<file path="src/rtl/branch_resolve.sv">
// Branch resolution for RV32I conditional branches: checks the EX outcome against
// the fetch-time prediction, raises a one-cycle flush and a held redirect on a
// mispredict, maintains the 2-bit predictor table and saturating perf counters.
module branch_resolve #(
    parameter int unsigned BHT_ENTRIES = 16,
    parameter int unsigned CNT_W       = 32
) (
    input  logic             clk,
    input  logic             rst_n,
    input  logic             ex_valid,
    input  logic [2:0]       ex_funct3,
    input  logic [31:0]      ex_cmp_out,
    input  logic [31:0]      ex_pc,
    input  logic [31:0]      ex_target,
    input  logic             ex_pred_taken,
    input  logic [31:0]      if_pc,
    output logic             if_pred_taken,
    output logic             redir_valid,
    output logic [31:0]      redir_pc,
    input  logic             redir_ready,
    output logic             flush,
    output logic [CNT_W-1:0] branch_count,
    output logic [CNT_W-1:0] mispredict_count
);

    localparam int unsigned IDX_W = $clog2(BHT_ENTRIES);

    typedef enum logic [2:0] {
        F3_BEQ  = 3'b000,
        F3_BNE  = 3'b001,
        F3_BLT  = 3'b100,
        F3_BGE  = 3'b101,
        F3_BLTU = 3'b110,
        F3_BGEU = 3'b111
    } branch_funct3_t;

    typedef enum logic {
        IDLE     = 1'b0,
        REDIRECT = 1'b1
    } state_t;

    state_t             state;
    state_t             state_nx;
    logic [31:0]        redir_pc_nx;
    logic               flush_nx;
    logic               legal;
    logic               accept;
    logic               taken;
    logic               mispredict;
    logic [IDX_W-1:0]   ex_idx;
    logic [IDX_W-1:0]   if_idx;
    logic [1:0]         bht_cur;
    logic [1:0]         bht_nx;
    logic [1:0]         bht [BHT_ENTRIES];
    logic               unused_bits;

    assign ex_idx        = ex_pc[IDX_W+1:2];
    assign if_idx        = if_pc[IDX_W+1:2];
    // Pre-update table read; a same-cycle write becomes visible next cycle
    assign if_pred_taken = bht[if_idx][1];
    assign redir_valid   = (state == REDIRECT);
    assign unused_bits   = ^{ex_cmp_out[31:1], if_pc[31:IDX_W+2], if_pc[1:0]};

    // Outcome decode and saturating predictor step for the EX branch
    always_comb begin
        legal      = ex_funct3 inside {F3_BEQ, F3_BNE, F3_BLT, F3_BGE, F3_BLTU, F3_BGEU};
        taken      = ex_cmp_out[0];
        mispredict = (taken != ex_pred_taken);
        bht_cur    = bht[ex_idx];
        bht_nx     = bht_cur;
        if (taken && (bht_cur != 2'b11)) begin
            bht_nx = bht_cur + 2'd1;
        end else if (!taken && (bht_cur != 2'b00)) begin
            bht_nx = bht_cur - 2'd1;
        end
    end

    // Next-state and registered-output next values
    always_comb begin
        state_nx    = state;
        redir_pc_nx = redir_pc;
        flush_nx    = 1'b0;
        accept      = 1'b0;
        case (state)
            IDLE: begin
                accept = ex_valid && legal;
                if (accept && mispredict) begin
                    state_nx    = REDIRECT;
                    flush_nx    = 1'b1;
                    redir_pc_nx = taken ? ex_target : (ex_pc + 32'd4);
                end
            end
            REDIRECT: begin
                if (redir_ready) begin
                    state_nx = IDLE;
                end
            end
            default: state_nx = IDLE;
        endcase
    end

    // State register
    always_ff @(posedge clk or negedge rst_n) begin
        if (!rst_n) begin
            state <= IDLE;
        end else begin
            state <= state_nx;
        end
    end

    // Redirect payload, flush pulse, perf counters and predictor table
    always_ff @(posedge clk or negedge rst_n) begin
        if (!rst_n) begin
            redir_pc         <= '0;
            flush            <= 1'b0;
            branch_count     <= '0;
            mispredict_count <= '0;
            for (int unsigned i = 0; i < BHT_ENTRIES; i++) begin
                bht[i] <= 2'b01;
            end
        end else begin
            redir_pc <= redir_pc_nx;
            flush    <= flush_nx;
            if (accept) begin
                bht[ex_idx] <= bht_nx;
                if (branch_count != '1) begin
                    branch_count <= branch_count + CNT_W'(1);
                end
                if (mispredict && (mispredict_count != '1)) begin
                    mispredict_count <= mispredict_count + CNT_W'(1);
                end
            end
        end
    end

endmodule
</file>
<file path="config.mk">
export PLATFORM = asap7
export DESIGN_NAME = branch_resolve
export DESIGN_NICKNAME = d
export VERILOG_FILES = /design/src/rtl/branch_resolve.sv
export SDC_FILE = /design/constraint.sdc
export NUM_CORES = 1
export LEC_CHECK = 0
export BUFFER_PORTS_ARGS = -buffer_cell BUFx2_ASAP7_75t_R
export CORE_AREA = 1 1 18.5 18.7
export CORNER = WC
export DETAILED_ROUTE_END_ITERATION = 6
export DIE_AREA = 0 0 19.5 19.7
export SLEW_MARGIN = 40
export SYNTH_ARGS = -nofsm -noshare
export SYNTH_HDL_FRONTEND = slang
export SYNTH_SLANG_ARGS = --single-unit
</file>
<file path="constraint.sdc">
# times in ps, capacitances in fF
create_clock -name clk -period 1100 [get_ports clk]
set_clock_uncertainty 5 [all_clocks]
set_input_delay 55 -clock clk [delete_from_list [all_inputs] [get_ports clk]]
set_output_delay 55 -clock clk [all_outputs]
set_load 1 [all_outputs]
</file>
==> results of run 1 <==
## cells by family (layout without fill, tap and decap cells)
kind of cell / count (synthesis) / in the layout / synth area share (%)
AO/OA/AOI/OAI: 168 / 168 / 15.7
flip-flops: 130 / 130 / 42.9
XOR/XNOR: 59 / 59 / 8.26
buffers and inverters: 186 / 405 / 8.28
AND/OR/NAND/NOR: 300 / 300 / 24.6
adder cells (fa/ha/maj): 2 / 2 / 0.228
other: 1 / 130 / 0.0381
## final timing paths
| check | slack (ps) | depth (start not counted) | from | to |
|---|---|---|---|---|
| worst min-delay path | 6 | 5 | ex_target[1] | redir_pc[1]$_DFFE_PN0P_ |
| worst max-delay path | 492 | 9 | redir_valid$_DFF_PN0_ | mispredict_count[26]$_DFFE_PN0P_ |
| worst min register to register | 78 | 1 | redir_pc[1]$_DFFE_PN0P_ | redir_pc[1]$_DFFE_PN0P_ |
| max in group asynchronous | 919 | 5 | rst_n | bht[2]$_DFFE_PN1P_ |
| worst max register to register | 492 | 9 | redir_valid$_DFF_PN0_ | mispredict_count[26]$_DFFE_PN0P_ |
| min in group asynchronous | 11 | 4 | rst_n | mispredict_count[22]$_DFFE_PN0P_ |
## tightest hold or removal path: stages
cell	delay (ps)
BUFx2	23
INVx1	10
OA211x2	34
BUFx2	25
AOI21x1	11
## routing by layer
layer  track usage, %  share of wire, %  vias to the layer above
M1                  -                 -                     3367
M6                  0                 0                        0
M3               16.5                47                      446
M4               3.05               8.3                      112
M5               2.30               4.0                        0
M7                  0                 0                        -
M2               19.1                40                     4813
## state kept, by name, summed over array words and instances (netlist names)
signal,count
redir_valid,1
flush,1
mispredict_count,32
branch_count,32
bht,32
redir_pc,32
## final cells by class
cell class              instances  area, um2  share of cell area, %
flip-flops and latches        130       49.3                   34.3
inverters                     146       6.43                   4.47
multi-input cells             529       56.0                   39.0
well taps                     130       3.79                   2.64
clock inverters                10      0.889                  0.619
repair buffers                227       17.5                   12.2
clock buffers                  22       4.20                   2.92
tie cells                     130       5.69                   3.95
## power by group
group | internal (W) | total (W) | switching [W] | leakage (nW)
Sequential | 0.000125 | 0.000140 | 0.0000151 | 317
Combinational | 0.0000580 | 0.000109 | 0.0000499 | 1070
Clock | 0.0000651 | 0.000113 | 0.0000479 | 100
## per-stage QoR
| stage | util, % | cell area [um2] | total power (W) |
|---|---|---|---|
| 6_report | 47.0 | 144 | 0.000362 |
| 3_5_place_dp | 44.1 | 135 | 0.000248 |
| 3_3_place_gp | 43.9 | 134 | 0.000246 |
| 4_1_cts | 46.6 | 143 | 0.000364 |
| 2_1_floorplan | - | 121 | 0.000216 |
| 5_1_grt | 47.0 | 144 | 0.000376 |
## Yosys cell counts, types with 2 or more instances
cell / count
INVx1: 146
DFFASRHQNx1: 130
NAND2x1: 65
AO21x1: 50
XNOR2x2: 49
AND2x2: 46
OR3x1: 42
OA21x2: 40
OA211x2: 39
BUFx2: 36
AND3x1: 35
OR4x1: 28
NOR2x1: 23
AND4x1: 18
AOI21x1: 14
OAI21x1: 11
OR2x2: 11
OR4x2: 9
NOR3x1: 8
XOR2x2: 8
OR5x1: 7
AND5x1: 4
AO221x1: 4
AO22x1: 3
AOI221x1: 2
BUFx6f: 2
MAJx2: 2
OA33x2: 2
OR5x2: 2
XNOR2x1: 2
## timing repair
| item | in CTS | in global routing |
|---|---|---|
| hold endpoints to repair | 101 | 9 |
| setup endpoints to repair | 0 | 0 |
| setup buffers | 0 | 0 |
| hold buffers | 34 | 7 |
==> flow_summary.yaml, run 1 <==
job:
  drv_cap: 0
sta:
  rsz0062_at_grt: "false"
  relSlewSlack_pct: 42.2
  final_max_slew_viol_count: 0
  setup_viol: 0
  fmax_mhz: 1650
  setup_slack_ps: 492
  tightest_slew_ps: 185
  whs_ps: 5.99
  fin_tns_setup_ps: 0
  period_minus_slack_ps: 608
  fin_crit_sh_pct: 55.2
  finalHoldViolCount: 0
final_layout:
  n_fill_cell: 1678
  stdcell_count: 1324
  antenna_cells: 0
  final_common_cell: "BUFx2"
  drive_gt1_share_pct: 39.5
  nets: 1317
  final_cell_mix: "BUFx2 (218), INVx1 (144), DFFASRHQNx1 (130), TIEHIx1 (130), NAND2x1 (65)"
  syn2layout_area_growth_pct: 25.2
die:
  coreArea_um2: 306
  start_util_pct: 37.5
  die_x_um: 19.5
  die_h_um: 19.7
  fp.dieArea_um2: 384
  io_pins: 235
  std_cell_rows: 65
drt:
  dr_total_vias: 8738
  drt-m2-wl_um: 1070
  wl_per_cell_um: 2.00
  drtIter0Drc: 264
  drc: 0
  vias_per_cell: 6.60
  wl_m3_um: 1250
  wl_m4_um: 219
  drtPass1Iterations: 4
  antenna_left: 0
  drt_wl_total_um: 2650
synthesis:
  yosysWarnings: 1
  synth_cell_types: 38
  synth_area_leaders: "DFFASRHQNx1 (43%), XNOR2x2 (6.8%), INVx1 (5.6%)"
  yosys_register_bits: 130
  netlist_instances: 846
  yosys.area.top_type: "DFFASRHQNx1"
  synth_ff_type: "DFFASRHQNx1"
  synth-seq-area-share_pct: 42.9
  yosysTopAreaCellShare_pct: 42.9
  synth.cell_area_um2: 115
  synthArstFlopShare_pct: 100
  avgSynthCellArea_um2: 0.136
hold_path:
  min_path_type: "in2reg"
cts:
  htree_levels: 4
  path_clk_slew_ps: 24
  cts-resized-gates: 0
  cts_root_buf: "BUFx4"
  cts.path.max_buffers: 2
  cts_sinks: 130
  cts_buffers: 17
  cts_tree: "built"
  insertion_delay_ps: 125
global_routing:
  grt_overflow: 0
  grt_max_degree: 51
  grt_pass1_wl_um: 4100
  grt_pass1_vias: 8079
  grt.total_usage_pct: 8.35
worst_setup_path:
  end_kind: "flip-flop"
  critPathArrivalTime_ps: 694
  crit_fanout: 12
  cpMostUsedCell: "AND2x2"
  required_ps: 1186
  path_delay_family: "simple AND/OR/NAND/NOR gates"
  worstSetupStartpointType: "flip-flop"
  cp_cell_sequence: "AND2x2 -> OA21x2 -> NAND2x1 -> INVx2 -> BUFx2 -> AND5x1 -> AND4x1 -> AO21x1 -> AND2x2"
  crit_buf_inv: 2
  max_stage_delay_ps: 99
  crit_slowest_cell: "DFFASRHQNx1"
  path_class: "reg2reg"
placement:
  dpl_worst_slack_ps: 411
  portBuffers: 174
  gp_congestion: 0.570
  dp_hpwl_um: 1980
  dpl.cell_count: 1247
pwr:
  power.density_nw_per_um2: 2520
  ir_worst_vdd_v: 0.000899
  cellLeakagePower_nw: 1490
status:
  status: "complete, no violations"
Power figures use the tool's default switching activity.
==> run 2: changes to the inputs <==
clock period = 490 ps   (was 1100 ps; I/O delays follow)
==> flow_summary.yaml, run 2 (synthesis results as in run 1) <==
hold_path:
  whs_endpoint: "redir_pc[28]$_DFFE_PN0P_"
  hold_depth: 5
  holdCritStartpoint: "ex_pc[28]"
  min_path_type: "in2reg"
final_layout:
  final_cell_mix: "BUFx2 (371), INVx1 (144), DFFASRHQNx1 (130), TIEHIx1 (130), NAND2x1 (64)"
  nets: 1487
  final_common_cell: "BUFx2"
  drive_gt1_share_pct: 47.5
  antenna_cells: 0
  utilization_pct: 51.4
  syn2layout_area_growth_pct: 37.0
pwr:
  p_total_w: 0.000851
  ir_worst_vdd_v: 0.00218
  power.density_nw_per_um2: 5410
  power_switching_w: 0.000255
  p_int_w: 0.000594
  clockPowerShare_pct: 30.8
  combinationalPowerShare_pct: 33.2
  p_sw_share_pct: 29.9
  seq_power_share_pct: 36.0
  cellLeakagePower_nw: 1760
cts:
  cts_sinks: 130
  htree_levels: 4
  insertion_delay_ps: 126
  cts_root_buf: "BUFx4"
  cts.path.max_buffers: 2
  cts_tree: "built"
  path_clk_slew_ps: 24
  cts_buffers: 17
die:
  die_h_um: 19.7
  std_cell_rows: 65
  die_x_um: 19.5
  start_util_pct: 37.5
  fp.dieArea_um2: 384
  io_pins: 235
  coreArea_um2: 306
drt:
  drc: 0
  antenna_left: 0
  drtIter0Drc: 184
  wl_per_cell_um: 1.88
  drtPass1Iterations: 4
  dr_total_vias: 9611
  drt_wl_total_um: 2800
  vias_per_cell: 6.44
worst_setup_path:
  worstSetupStartpointType: "flip-flop"
  reg2reg_slack_ps: -26
  end_kind: "flip-flop"
  path_class: "reg2reg"
  crit_fanout: 4
  r2r_cells: 6
  critPathArrivalTime_ps: 603
  r2r_end: "branch_count[28]$_DFFE_PN0P_"
  r2r_start: "branch_count[2]$_DFFE_PN0P_"
  required_ps: 577
global_routing:
  grt_pass1_wl_um: 4390
  grt_overflow: 0
  grt_max_degree: 37
  grt.total_usage_pct: 8.86
  grt_pass1_vias: 8970
status:
  status: "finished, violations left"
  violations: "negative setup slack"
sta:
  finalHoldViolCount: 0
  relSlewSlack_pct: 48.0
  fin_crit_sh_pct: 105
  rsz0062_at_grt: "true"
  fmax_mhz: 1940
  final_max_slew_viol_count: 0
  setup_slack_ps: -26.0
  tightest_slew_ps: 167
  setup_viol: 16
  period_minus_slack_ps: 516
placement:
  dp_hpwl_um: 2100
  gp_congestion: 0.567
  portBuffers: 174
job:
  drv_cap: 0
==> run 2: final cells by class <==
cell class | count | area [um2]
Clock inverter | 5 | 0.467
Tie cell | 130 | 5.69
Inverter | 146 | 6.43
Fill cell | 1662 | 149
Sequential cell | 130 | 49.3
Tap cell | 130 | 3.79
Multi-Input combinational cell | 530 | 56.7
Clock buffer | 25 | 4.78
Timing Repair Buffer | 396 | 30.3
==> run 2: how the worst max path moves through the flow <==
| stage | start | to | slack [ps] | cells past startpoint |
|---|---|---|---|---|
| 6_report | branch_count[2]$_DFFE_PN0P_ | branch_count[28]$_DFFE_PN0P_ | -26 | 6 |
| 5_1_grt | branch_count[2]$_DFFE_PN0P_ | branch_count[28]$_DFFE_PN0P_ | -35 | 6 |
| 4_1_cts | branch_count[1]$_DFFE_PN0P_ | branch_count[28]$_DFFE_PN0P_ | -24 | 6 |
| 3_5_place_dp | branch_count[2]$_DFFE_PN0P_ | branch_count[19]$_DFFE_PN0P_ | -36 | 6 |
| 3_3_place_gp | branch_count[1]$_DFFE_PN0P_ | branch_count[18]$_DFFE_PN0P_ | -31 | 6 |
| 2_1_floorplan | branch_count[1]$_DFFE_PN0P_ | branch_count[28]$_DFFE_PN0P_ | -74 | 7 |
==> run 2: stage by stage <==
stage / area, um2 / hold WS, ps / setup slack, ps / setup TNS, ps / std cells
after floorplan: 121 / -23.3 / -74.1 / -1145 / 975
after global placement: 142 / 36.3 / -31.0 / -329 / 1335
after detailed placement: 142 / 13.6 / -36.3 / -416 / 1337
after CTS: 155 / 2.69 / -23.5 / -199 / 1473
after global routing: 157 / 0.514 / -34.6 / -415 / 1492
final: 157 / 7.98 / -26.0 / -220 / 1492
==> run 2: repair_timing <==
| action | CTS | global route |
|---|---|---|
| pin swaps | 14 | 18 |
| endpoints found under the hold margin | 163 | 1 |
| endpoints found under the setup margin | 41 | 45 |
| gates cloned | 0 | 2 |
| resized for setup | 6 | 13 |
| hold buffers | 98 | 1 |
| setup buffers | 8 | 16 |
==> run 2: metal layers <==
metal | routed length, um | track usage, % | share of wire [%] | vias to the layer above
M1 | - | - | - | 3707
M2 | 1090 | 20.1 | 39 | 5239
M3 | 1350 | 17.8 | 48 | 551
M4 | 254 | 2.96 | 9.1 | 114
M5 | 113 | 2.48 | 4.0 | 0
M6 | 0 | 0 | 0 | 0
M7 | 0 | 0 | 0 | -
==> run 2: critical path, cell delays in order (launching register included) <==
cell         delay [ps]
DFFASRHQNx1          94
OR3x2                58
OR5x1                75
OR4x1                73
OR4x2                77
OR3x1                53
XNOR2x2              45
==> run 2: power by group through the flow <==
stage	sequential [W]	combinational (W)	clock [W]
floorplan	0.000313	0.000171	0
CTS	0.000308	0.000274	0.000265
finish	0.000306	0.000283	0.000262
detailed placement	0.000312	0.000257	0
global route	0.000309	0.000298	0.000274
global placement	0.000312	0.000254	0
